## src/rtl/line_sensor_emu.sv

```systemverilog
// Line-scan sensor and quadrature encoder emulator: answers each SI start-of-line
// pulse with a dark interval followed by PIX_CNT pixel words on every channel.
module line_sensor_emu #(
    parameter int DW         = 12,
    parameter int CHANNELS   = 3,
    parameter int PIX_CNT    = 2592,
    parameter int DARK_CYC   = 89,
    parameter int ENC_PERIOD = 5000,
    parameter bit OFFSET_BIN = 1'b1
) (
    input  logic                   clk_i,
    input  logic                   rst_ni,
    input  logic                   en_i,
    input  logic                   si_i,
    input  logic [1:0]             mode_i,
    input  logic                   enc_en_i,
    input  logic                   dir_i,
    output logic [CHANNELS*DW-1:0] data_o,
    output logic                   dvalid_o,
    output logic                   line_busy_o,
    output logic [15:0]            line_cnt_o,
    output logic                   overrun_o,
    output logic [1:0]             enc_o
);

    localparam int PW = (PIX_CNT > 1) ? $clog2(PIX_CNT) : 1;
    localparam int KW = (DARK_CYC > 1) ? $clog2(DARK_CYC) : 1;
    localparam int EW = $clog2(ENC_PERIOD);

    localparam logic [DW-1:0]          FLIP      = OFFSET_BIN ? {1'b1, {(DW-1){1'b0}}} : '0;
    localparam logic [CHANNELS*DW-1:0] IDLE_WORD = {CHANNELS{FLIP}};
    localparam logic [PW-1:0]          LAST_PIX  = PW'(PIX_CNT - 1);
    localparam logic [KW-1:0]          DARK_LOAD = KW'(DARK_CYC - 1);
    localparam logic [EW-1:0]          ENC_TC    = EW'(ENC_PERIOD - 1);

    typedef enum logic [1:0] {IDLE, DARK, ACTIVE} state_e;

    state_e                 state_q, state_d;
    logic                   si_q, si_prev_q;
    logic                   si_rise;
    logic [KW-1:0]          dark_q, dark_d;
    logic [PW-1:0]          pix_q, pix_d;
    logic [1:0]             mode_q, mode_d;
    logic [15:0]            lcnt_q, lcnt_d;
    logic                   ovr_q, ovr_d;
    logic [CHANNELS*DW-1:0] data_q, data_d;
    logic                   dvalid_q, dvalid_d;
    logic [EW-1:0]          ecnt_q, ecnt_d;
    logic [1:0]             enc_q, enc_d;

    // Raw pixel value before the output code conversion.
    function automatic logic [DW-1:0] pixel_value(input logic [1:0] mode,
                                                  input logic [PW-1:0] pix,
                                                  input logic [15:0] lcnt,
                                                  input int ch);
        logic [DW-1:0] v;
        case (mode)
            2'd0:    v = DW'(pix) + DW'(ch + 1);
            2'd1:    v = ((((32'(pix) >> 3) & 32'd1) != 32'd0) ^ lcnt[0]) ? '1 : '0;
            2'd2:    v = {1'b0, {(DW-1){1'b1}}};
            default: v = DW'(lcnt) + DW'(ch);
        endcase
        return v;
    endfunction

    assign si_rise = si_q & ~si_prev_q;

    always_ff @(posedge clk_i or negedge rst_ni) begin
        if (!rst_ni) begin
            si_q      <= 1'b0;
            si_prev_q <= 1'b0;
            state_q   <= IDLE;
            dark_q    <= '0;
            pix_q     <= '0;
            mode_q    <= '0;
            lcnt_q    <= '0;
            ovr_q     <= 1'b0;
            data_q    <= IDLE_WORD;
            dvalid_q  <= 1'b0;
            ecnt_q    <= '0;
            enc_q     <= 2'b00;
        end else begin
            si_q      <= si_i;
            si_prev_q <= si_q;
            state_q   <= state_d;
            dark_q    <= dark_d;
            pix_q     <= pix_d;
            mode_q    <= mode_d;
            lcnt_q    <= lcnt_d;
            ovr_q     <= ovr_d;
            data_q    <= data_d;
            dvalid_q  <= dvalid_d;
            ecnt_q    <= ecnt_d;
            enc_q     <= enc_d;
        end
    end

    // A rise during the final pixel is a clean back-to-back start, not an overrun.
    always_comb begin
        state_d = state_q;
        dark_d  = dark_q;
        pix_d   = pix_q;
        mode_d  = mode_q;
        lcnt_d  = lcnt_q;
        ovr_d   = ovr_q;
        if (!en_i) begin
            state_d = IDLE;
        end else if (si_rise) begin
            if (state_q == DARK || (state_q == ACTIVE && pix_q != LAST_PIX))
                ovr_d = 1'b1;
            state_d = DARK;
            dark_d  = DARK_LOAD;
            lcnt_d  = lcnt_q + 16'd1;
            mode_d  = mode_i;
        end else begin
            case (state_q)
                DARK: begin
                    if (dark_q == '0) begin
                        state_d = ACTIVE;
                        pix_d   = '0;
                    end else begin
                        dark_d = dark_q - KW'(1);
                    end
                end
                ACTIVE: begin
                    if (pix_q == LAST_PIX)
                        state_d = IDLE;
                    else
                        pix_d = pix_q + PW'(1);
                end
                default: ;
            endcase
        end
    end

    // Output words are built from next state so DATA and DVALID register together.
    always_comb begin
        data_d   = IDLE_WORD;
        dvalid_d = (state_d == ACTIVE);
        if (state_d == ACTIVE) begin
            for (int c = 0; c < CHANNELS; c++)
                data_d[c*DW +: DW] = pixel_value(mode_d, pix_d, lcnt_d, c) ^ FLIP;
        end
    end

    // ENC is held in a register so each step flips exactly one output bit.
    always_comb begin
        ecnt_d = ecnt_q;
        enc_d  = enc_q;
        if (enc_en_i) begin
            if (ecnt_q == ENC_TC) begin
                ecnt_d = '0;
                enc_d  = dir_i ? {~enc_q[0], enc_q[1]} : {enc_q[0], ~enc_q[1]};
            end else begin
                ecnt_d = ecnt_q + EW'(1);
            end
        end
    end

    assign data_o      = data_q;
    assign dvalid_o    = dvalid_q;
    assign line_busy_o = (state_q != IDLE);
    assign line_cnt_o  = lcnt_q;
    assign overrun_o   = ovr_q;
    assign enc_o       = enc_q;

endmodule

```

## config.mk

```make
export PLATFORM = asap7
export DESIGN_NAME = line_sensor_emu
export DESIGN_NICKNAME = d
export VERILOG_FILES = /design/src/rtl/line_sensor_emu.sv
export SDC_FILE = /design/constraint.sdc
export NUM_CORES = 1
export LEC_CHECK = 0
export BUFFER_PORTS_ARGS = -buffer_cell BUFx2_ASAP7_75t_R
export CAP_MARGIN = 20
export CORE_MARGIN = 1
export CORE_UTILIZATION = 51
export CORNER = TC
export DETAILED_ROUTE_END_ITERATION = 10
export GPL_TIMING_DRIVEN = 0
export PLACE_DENSITY = 0.75
export SYNTH_ARGS = -nofsm -noshare
export SYNTH_HDL_FRONTEND = slang
export SYNTH_SLANG_ARGS = --single-unit
```

## constraint.sdc

```tcl
# times in ps, capacitances in fF
create_clock -name clk_i -period 410 [get_ports clk_i]
set_clock_uncertainty 10 [all_clocks]
set_input_delay 61.5 -clock clk_i [delete_from_list [all_inputs] [get_ports clk_i]]
set_output_delay 61.5 -clock clk_i [all_outputs]
set_load 1 [all_outputs]
```

# After elaboration in Yosys (flattened, before gate mapping)
# Cells that the tools add are included.
# Widths: inputs -> output; s select.
# word_totals
out_inout_bits,57
elab_cells,76
ff_bits,94
in_bits,8
# op_classes
eq_ne,9
addsub,9
n_bitwise,8
n_reduce_logical,10
muxes,27
# ops
op,count
$mux 12,10
$pmux 12 s3,3
$add 12x1->12 const B,3
$add 12x2->12 const B,3
$mux 36,1
$pmux 12 s2,1
$mux 7,3
$add 16x1->16 const B,1
$mux 2,7
$add 13x1->13 const B,1
$eq 13x13->1 const B,1
$mux 13,1
$eq 12x12->1 const B,1
$ne 12x12->1 const B,1
$logic_not 7->1,1
$sub 7x1->7 const B,1
$eq 2x2->1 const B,3
$not 1->1,6
$reduce_and 3->1,2
$eq 2x1->1 const B,2
$pmux 2 s2,1
$reduce_and 2->1,2
$reduce_bool 2->1,2
$logic_not 2->1,1
5 further kinds,5

# Longest topological paths before layout
# Gate-level depths: netlist of the first run.
# logic_depth
ltp_word,11
mapped_depth,14
depth_no_buf,11

# Least setup slack after synthesis of the first run
# OpenSTA, ideal clock, no wires.
# synth_path
path_type,register to register
start,reg pix_q[0]
end,reg data_q[11] (netlist: data_o[11])
setup_time_ps,22.8
setup_slack_ps,-39.5
required_ps,377.2
period_less_slack_ps,449.5
n_path_buf,2
stages_incl_launch_ff,12
t_arrival_ps,416.7
cell_sequence,DFFASRHQNx1 > OR5x1 > BUFx6f > OR2x2 > OA21x2 > AO21x2 > AO22x2 > BUFx6f > OR4x1 > OR4x1 > XNOR2x1 > AOI21x1
# synth_via
elab_chain_cells,11
word_cells_on_any_way,19
cone_classes,add/sub (2); eq/ne (2); mux (13); bitwise (2)
# synth_lines
element,line_no,text
"start, declared",42,"logic [PW-1:0] pix_q, pix_d;"
"start signal, assigned",87,pix_q <= pix_d;
branches (longest 10 deep; another with $add 12x1->12),n/a,
$mux 36 (*),140,if (state_d == ACTIVE) begin
via data_d[11],46,"logic [CHANNELS*DW-1:0] data_q, data_d;"
"end signal, assigned",91,data_q <= data_d;
"end, declared",46,
# Mark *: on every way through the listed nets, which the timed path passes. The select of a mux whose other input is x is not followed.
# A chain may end at the register's enable or synchronous reset.

# Final worst setup path of the first run
# layout_path
start,reg pix_q[1]
end,reg data_q[32] (netlist: data_o[32])
# layout_via
elab_chain_cells,10
word_cells_on_any_way,18
cone_classes,add/sub (2); eq/ne (2); mux (13); bitwise (1)
# layout_lines
element,line_no
branches (longest 9 deep; another with $add 12x1->12),n/a
$mux 36 (*),140
via data_d[32],46
# Marked as above.

==> results of run 1 <==
## synth_stat cells, drive strengths merged
master     count  area, um^2
NOR2          20        1.75
OAI21         16        1.87
AOI21         12        1.40
OR4           13        1.33
AND5           5       0.758
AND4          12        1.22
AO22           6       0.860
TIEHI          1      0.0437
OR2           23        2.01
AO211          1       0.233
AND2          38        3.38
OR5            6       0.700
OA211         15        1.75
XNOR2         46        7.41
BUF           25        2.29
XOR2          12        1.92
OA21          36        3.67
AND3          19        1.66
NAND3          1       0.160
AO21          38        3.35
NOR3           3       0.481
AO32           4       0.467
AO221          6       0.875
INV           95        4.23
DFFASRHQN     93        35.3
AOI22          3       0.437
OAI22          4       0.583
AOI221         1       0.204
OR3           29        2.54
AOI211         3       0.525
AO31           2       0.467
NAND2         27        2.42
OA31           3       0.656
## worst min-delay path: stages
cell and delay [ps]:
BUFx2 13, BUFx3 20, BUFx2 21
## path summary, 6_finish.rpt
path / slack, ps / end / depth (start not counted) / start
max reg2reg: -13 / data_o[32] / 11 / pix_q[1]
min in group clk_i: 11 / ecnt_q[0] / 2 / enc_en_i
max in group asynchronous: 325 / data_o[11] / 3 / rst_ni
max: -13 / data_o[32] / 11 / pix_q[1]
min reg2reg: 45 / overrun_o / 1 / overrun_o
min: 9 / line_cnt_o[14] / 3 / rst_ni
## cell families (layout without fill, tap and decap cells)
logic type	after synthesis	in the layout	share of synthesized area
other	1	93	0.000503
AO/OA/AOI/OAI	150	150	0.200
flip-flops	93	93	0.406
XOR/XNOR	58	58	0.107
buffers and inverters	120	260	0.0750
AND/OR/NAND/NOR	196	196	0.212
## registers in the layout (all words and copies together) (netlist names)
signal      flops
dark_q          7
dvalid_o        1
si_q            1
mode_q          2
state_q         2
enc_o           2
data_o         35
ecnt_q         13
pix_q          12
si_prev_q       1
overrun_o       1
line_cnt_o     16
## layout make-up
type / count / area [um^2] / share of cell area
Tie cell: 93 / 4.07 / 0.0376
Clock buffer: 13 / 1.55 / 0.0143
Timing Repair Buffer: 127 / 11.4 / 0.106
Clock inverter: 2 / 0.190 / 0.00175
Multi-Input combinational cell: 404 / 46.3 / 0.428
Inverter: 95 / 4.36 / 0.0403
Sequential cell: 93 / 35.3 / 0.326
Tap cell: 96 / 2.80 / 0.0259
Buffer: 23 / 2.25 / 0.0207
## placed cells by master, fill, tap and decap left out, types with 4 or more instances in the layout
master / instances
OAI21x1: 16
XOR2x2: 12
AND2x4: 5
NOR2x1: 18
NAND2x2: 5
INVx2: 9
BUFx2: 80
AND3x1: 18
TIEHIx1: 93
AO221x1: 6
OAI22x1: 4
OR3x1: 27
NAND2x1: 22
BUFx3: 53
OR2x2: 22
OR5x1: 6
XNOR2x2: 44
DFFASRHQNx1: 93
AO21x2: 6
BUFx4: 9
OA21x2: 36
AO32x1: 4
AOI21x1: 12
AND4x1: 9
OR4x1: 12
AO21x1: 32
INVx1: 84
OA211x2: 15
AO22x2: 5
BUFx6f: 14
AND2x2: 33
## report_power, final
part	total, uW	internal (uW)	switching [uW]	leakage [uW]
logic	344	182	163	0.0720
clock network	159	71.1	88.2	0.00216
registers	289	247	41.5	0.0154
total	792	500	292	0.0895
## through the flow
stage | instance area (um^2) | utilization | worst slack, ps | power, uW | hold slack, ps
2_1_floorplan | 91.3 | - | -30.7 | 542 | 24.8
3_3_place_gp | 98.8 | 0.586 | -63.6 | 593 | 46.1
3_5_place_dp | 99.7 | 0.591 | -65.7 | 601 | 45.9
4_1_cts | 106 | 0.630 | -16.6 | 779 | 8.27
5_1_grt | 108 | 0.642 | -20.0 | 821 | 5.29
6_report | 108 | 0.642 | -13.4 | 792 | 9.24
## layer usage
layer | GRT usage | vias up | share of wire
M1 | - | 2438 | -
M2 | 0.239 | 3504 | 0.36
M3 | 0.199 | 446 | 0.51
M4 | 0.0258 | 52 | 0.12
M5 | 0.0176 | 4 | 0.019
M6 | 0 | 0 | 0.0011
M7 | 0 | - | 0
## repair_timing
item,CTS,global route
endpoints found under the hold margin,3,0
gates resized for setup,22,20
setup buffers,41,16
pin swaps,20,18
setup endpoints to repair,34,34
cloned,0,0
hold buffers,4,0
==> flow_summary.toml, run 1 <==
[pwr]
p_leak_uw = 0.0895
irDropWorstVdd_v = 0.00228
power_density_nw_per_um2 = 7320

[die]
core_region_area_um2 = 169
die_area_um2 = 227
start_util = 0.515
dieHeight_um = 15.1
ioPinCount = 65
die_w_um = 15.1
row_count = 48

[placement]
place_congestion = 0.577
place_inst = 872
hpwlAfterDp_um = 1380
port_buffers = 64

[cts]
path_clk_slew_ps = 28
cts_root_buffer = "BUFx4"
cts_tree = "done"
cts.sinks = 93
cts.path.max_buffers = 2
htree_levels = 3
clk_latency_ps = 67
numCtsBuffers = 9

[timing]
min_period_ps = 423
finalSetupViolations = 27
fmax_mhz = 2360
rsz0062_at_grt = "yes"
slew_headroom = 0.738
worst_pin_slew_ps = 84.0
post-route-period-util = 1.03
setup_tns_ps = -203
fin_ws_ps = -13.4
slew_viol_final = 0
report.final.hold_viol_count = 0

[synthesis]
ys_seq_area_frac = 0.406
ys_types = 43
synth_area_per_cell_um2 = 0.141
synthesis.area_um2 = 86.9
ys_ff_latch = 93
postSynthCellCount = 618
ys_warn_count = 1

[global_route]
grt-ovfl-total = 0
grt_max_degree = 47
grtUsageTotal = 0.0986
grt_pass1_wl_um = 2890
grt_pass1_vias = 5795

[cells_and_area]
nets = 854
fillCellCount = 870
finalNonFillerCells = 946
final_layout_size_suffix_gt1_frac = 0.445
num_antenna_cells = 0
area_growth_pct = 24.5

[worst_setup_path]
cp-start-kind = "flop"
path_buf_inv = 2
end_kind = "flop"
cp.required_ps = 448
crit_type = "flop to flop"
cp_slowest_stage_delay_ps = 65
cp_slowest_cell = "DFFASRHQNx1"
critPathTopFamily = "simple AND/OR/NAND/NOR gates"
crit_chain = "OR5x1, BUFx6f, OR2x6, OA21x2, AO21x2, BUFx6f, AND3x4, OR5x1, XNOR2x2, AO221x1, AND2x2"
cp.arrival_ps = 461
worstPathMaxFanout = 5

[min_path]
hold_path_class = "input port to async pin"

[detailed_routing]
routed_wl_um = 1830
ant_nets = 0
dr_wl_m4_um = 211
num_vias = 6444
dr.pass1.iters = 4
drc_errors = 0
wl_m2_um = 655
wl_per_cell_um = 1.93
vias_per_cell = 6.81
first_iter_violations = 108
wl_m3_um = 926

[status]
violations = "negative setup slack"
status = "complete, but fails checks"

[flow_run]
maxCapViolations = 0
(Power assumes the default switching activity.)
==> run 2, diff against run 1 <==
BUFFER_PORTS_ARGS = -buffer_cell BUFx3_ASAP7_75t_R   (was -buffer_cell BUFx2_ASAP7_75t_R)
==> flow_summary.toml, run 2 (same netlist as run 1, synthesis figures left out) <==
[detailed_routing]
routed_wl_um = 1840
dr.max_layer_used = "M5"
first_iter_violations = 158
vias_per_cell = 6.90
drc_errors = 0
wl_per_cell_um = 1.96
num_vias = 6493
ant_nets = 0
wl_m3_um = 933
wl_m2_um = 673
dr.pass1.iters = 4
dr_wl_m4_um = 196

[status]
status = "complete, but fails checks"
violations = "negative setup slack"

[timing]
fin_ws_ps = -13.7
worst_pin_slew_ps = 81.2
min_period_ps = 424
report.final.hold_viol_count = 0
fmax_mhz = 2360
post-route-period-util = 1.03
slew_headroom = 0.746
rsz0062_at_grt = "yes"
slew_viol_final = 0
finalSetupViolations = 28
whs_ps = 8.93

[worst_setup_path]
critPathTopFamily = "compound AO/OA/AOI/OAI gates"
crit_type = "flop to flop"
cp_slowest_cell = "DFFASRHQNx1"
cp-start-kind = "flop"
cp.required_ps = 461
cp_slowest_stage_delay_ps = 65
cp.arrival_ps = 474
worstPathMaxFanout = 8
end_kind = "flop"
crit_chain = "OR5x1, BUFx6f, INVx3, AND5x2, AO21x2, BUFx3, NOR3x1, AO21x2, AO21x1, BUFx6f, BUFx12f, AO21x1, AO22x2"
path_buf_inv = 5

[global_route]
grtUsageTotal = 0.100
grt_max_degree = 47
grt-ovfl-total = 0
grt_pass1_wl_um = 2940
grt_pass1_vias = 5909

[pwr]
switching_share = 0.369
power_density_nw_per_um2 = 7460
internal_power_uw = 507
power_frac_seq = 0.358
p_leak_uw = 0.0901
power_frac_comb = 0.432
finalPower_uw = 805
clkPwrFrac = 0.210
irDropWorstVdd_v = 0.00265
p_sw_uw = 297

[min_path]
hold_path_class = "input port to flop"

[die]
dieHeight_um = 15.1
die_area_um2 = 227
start_util = 0.515
ioPinCount = 65
core_region_area_um2 = 169
die_w_um = 15.1
row_count = 48

[cts]
path_clk_slew_ps = 28
cts_root_buffer = "BUFx4"
clk_latency_ps = 67
numCtsBuffers = 9
cts.sinks = 93
htree_levels = 3
cts.path.max_buffers = 2
cts_tree = "done"

[placement]
hpwlAfterDp_um = 1390
port_buffers = 64
place_area_um2 = 101
place_congestion = 0.577

[cells_and_area]
fillCellCount = 865
largest_register_ffs = 35
fin_area_um2 = 108
multi_input_area_um2 = 45.9
nets = 849
num_antenna_cells = 0
final_layout_size_suffix_gt1_frac = 0.434
mostFrequentLayoutCell = "BUFx3"
area_growth_pct = 24.1
regArea_um2 = 35.3
mostFrequentLayoutCells = "118 x BUFx3, 93 x DFFASRHQNx1, 93 x TIEHIx1"

[flow_run]
maxCapViolations = 0
[run 2: changes by cell type in the layout (fill, tap and decap cells not counted), sizes merged]
cell	delta
INV	+1
BUF	-6
[run 2: final timing paths]
path                       slack [ps]  depth (start not counted)       from             end
min in group asynchronous          10                          3     rst_ni  line_cnt_o[15]
hold / removal                      9                          2   enc_en_i       ecnt_q[0]
setup reg to reg                  -14                         13   pix_q[2]      data_o[18]
max in group asynchronous         330                          3     rst_ni      data_o[11]
hold reg to reg                    45                          1  overrun_o       overrun_o
setup / recovery                  -14                         13   pix_q[2]      data_o[18]
[run 2: area by class of cell]
| cell class | instances | area share |
|---|---|---|
| flip-flops and latches | 93 | 0.327 |
| inverters | 95 | 0.0404 |
| clock inverters | 3 | 0.00284 |
| repair buffers | 123 | 0.107 |
| clock buffers | 12 | 0.0142 |
| multi-input cells | 404 | 0.426 |
| well taps | 96 | 0.0259 |
| plain buffers | 22 | 0.0192 |
| tie cells | 93 | 0.0377 |
[run 2: metal layers]
metal / vias up / track usage
M7: - / 0
M6: 0 / 0
M5: 0 / 0.0203
M4: 51 / 0.0228
M3: 434 / 0.207
M2: 3578 / 0.237
M1: 2430 / -
[run 2: repair_timing]
item / 4_1_cts / 5_1_grt
gates resized for setup: 15 / 10
hold endpoints to repair: 4 / 0
setup buffers: 39 / 14
pin swaps: 17 / 19
setup endpoints to repair: 34 / 35
hold buffers: 4 / 0
[run 2: through the flow]
step,setup TNS (ps),util,instances,setup slack (ps)
after floorplan,-502,-,710,-30.7
after detailed placement,-1618,0.596,872,-69.6
final,-207,0.640,941,-13.7
after global placement,-1469,0.591,870,-63.5
after CTS,-592,0.633,929,-26.5
after global routing,-424,0.640,941,-22.3
[run 2: worst reg2reg max path, stage delays in order, from the launching register on]
cell         delay (ps)
DFFASRHQNx1          65
OR5x1                55
BUFx6f               24
INVx3                 8
AND5x2               45
AO21x2               27
BUFx3                20
NOR3x1               11
AO21x2               31
AO21x1               26
BUFx6f               22
BUFx12f              22
AO21x1               25
AO22x2               28
[run 2: power by group through the flow]
stage,logic (uW),clock network [uW],registers [uW]
floorplan,250,0,292
global placement,300,0,298
detailed placement,306,0,299
CTS,329,171,290
global route,362,179,290
finish,347,169,288
==> run 3, diff against run 2 <==
CTS_BUF_LIST = BUFx4_ASAP7_75t_R   (was not set)
==> flow_summary.toml, run 3 (same netlist as run 1, synthesis figures left out) <==
[cts]
htree_levels = 3
path_clk_slew_ps = 29
cts_tree = "done"
cts.path.max_buffers = 2
cts.sinks = 93
clk_latency_ps = 68
numCtsBuffers = 9
cts_root_buffer = "BUFx4"

[detailed_routing]
dr_wl_m4_um = 206
dr.pass1.iters = 4
wl_per_cell_um = 1.95
first_iter_violations = 197
routed_wl_um = 1860
wl_m2_um = 673
wl_m3_um = 943
vias_per_cell = 6.90
num_vias = 6546
ant_nets = 0
drc_errors = 0

[pwr]
power_density_nw_per_um2 = 7200
p_leak_uw = 0.0909
finalPower_uw = 780
irDropWorstVdd_v = 0.00246

[cells_and_area]
fin_area_um2 = 108
mostFrequentLayoutCells = "124 x BUFx3, 93 x DFFASRHQNx1, 93 x TIEHIx1"
largest_register_ffs = 35
mostFrequentLayoutCell = "BUFx3"
fillCellCount = 865
area_growth_pct = 24.8
nets = 857
final_layout_size_suffix_gt1_frac = 0.440
num_antenna_cells = 0

[die]
die_area_um2 = 227
core_region_area_um2 = 169
die_w_um = 15.1
row_count = 48
start_util = 0.515
ioPinCount = 65
dieHeight_um = 15.1

[worst_setup_path]
cp.required_ps = 449
cp.arrival_ps = 466
cp_slowest_stage_delay_ps = 65
end_kind = "flop"
r2r_slack_ps = -17
cp_slowest_cell = "DFFASRHQNx1"
crit_chain = "OR5x1, BUFx6f, OR2x2, OA21x2, AO21x2, BUFx6f, AND3x1, OR5x1, XNOR2x2, AO221x1, AND2x2"
crit_type = "flop to flop"
cp-start-kind = "flop"
worstPathMaxFanout = 5

[timing]
report.final.hold_viol_count = 0
rsz0062_at_grt = "yes"
fmax_mhz = 2340
min_period_ps = 427
worst_pin_slew_ps = 71.6
slew_viol_final = 0
slew_headroom = 0.776
fin_ws_ps = -17.1
post-route-period-util = 1.04
finalSetupViolations = 28

[status]
violations = "negative setup slack"
status = "complete, but fails checks"

[global_route]
grt_pass1_vias = 5924
grt_max_degree = 47
grt_pass1_wl_um = 2960
grt-ovfl-total = 0
grtUsageTotal = 0.101

[placement]
place_congestion = 0.577
place_area_um2 = 101
port_buffers = 64
hpwlAfterDp_um = 1390

[flow_run]
maxCapViolations = 0

[min_path]
hold_path_class = "input port to flop"
-- run 3: cell count changes in the layout (fill, tap and decap cells not counted), sizes merged --
cell	change
BUF	+5
INV	+3
-- run 3: where the power goes --
group / internal [uW] / switching [uW]
sequential: 247 / 41.0
clock: 46.3 / 95.3
combinational: 188 / 163
-- run 3: worst max-delay path, delay by kind of cell (launching register included) --
kind | cells | cell delay (ps)
compound gates | 3 | 81
xor+xnor | 1 | 31
buf+inv | 2 | 45
flops | 1 | 65
simple gates | 5 | 175
-- run 3: layer usage --
layer	part of all wire	track usage	up-vias
M1	-	-	2446
M2	0.36	0.237	3612
M3	0.51	0.209	441
M4	0.11	0.0264	45
M5	0.017	0.0176	2
M6	0	0	0
M7	0	0	-
-- run 3: worst paths after layout --
kind,from,endpoint,cells past startpoint
max,pix_q[2],data_o[32],11
min,enc_en_i,ecnt_q[0],2
max reg2reg,pix_q[2],data_o[32],11
min reg2reg,overrun_o,overrun_o,1
max in group asynchronous,rst_ni,data_o[11],3
min in group asynchronous,rst_ni,line_cnt_o[15],3
-- run 3: through the flow --
step	util	hold slack, ps	setup TNS (ps)	cells	worst slack (ps)
2_1_floorplan	-	24.8	-502	710	-30.7
5_1_grt	0.643	4.20	-416	949	-22.2
3_3_place_gp	0.591	46.1	-1469	870	-63.5
6_report	0.643	8.04	-211	949	-17.1
3_5_place_dp	0.596	45.9	-1618	872	-69.6
4_1_cts	0.631	6.82	-598	930	-26.4
-- run 3: repair_timing --
item | 4_1_cts | 5_1_grt
resized for setup | 17 | 12
hold buffers | 4 | 0
setup buffers | 40 | 21
pin swaps | 21 | 16
setup endpoints to repair | 34 | 37
endpoints found under the hold margin | 4 | 0
-- run 3: area by class of cell --
type	instances	area, um^2	area share
inverter	95	4.36	0.0402
sequential	93	35.3	0.325
buffer	22	2.11	0.0195
timing repair buffer	131	12.3	0.113
clock buffer	9	0.919	0.00847
tap	96	2.80	0.0258
tie	93	4.07	0.0375
multi-input combinational	404	46.2	0.426
clock inverter	6	0.481	0.00444
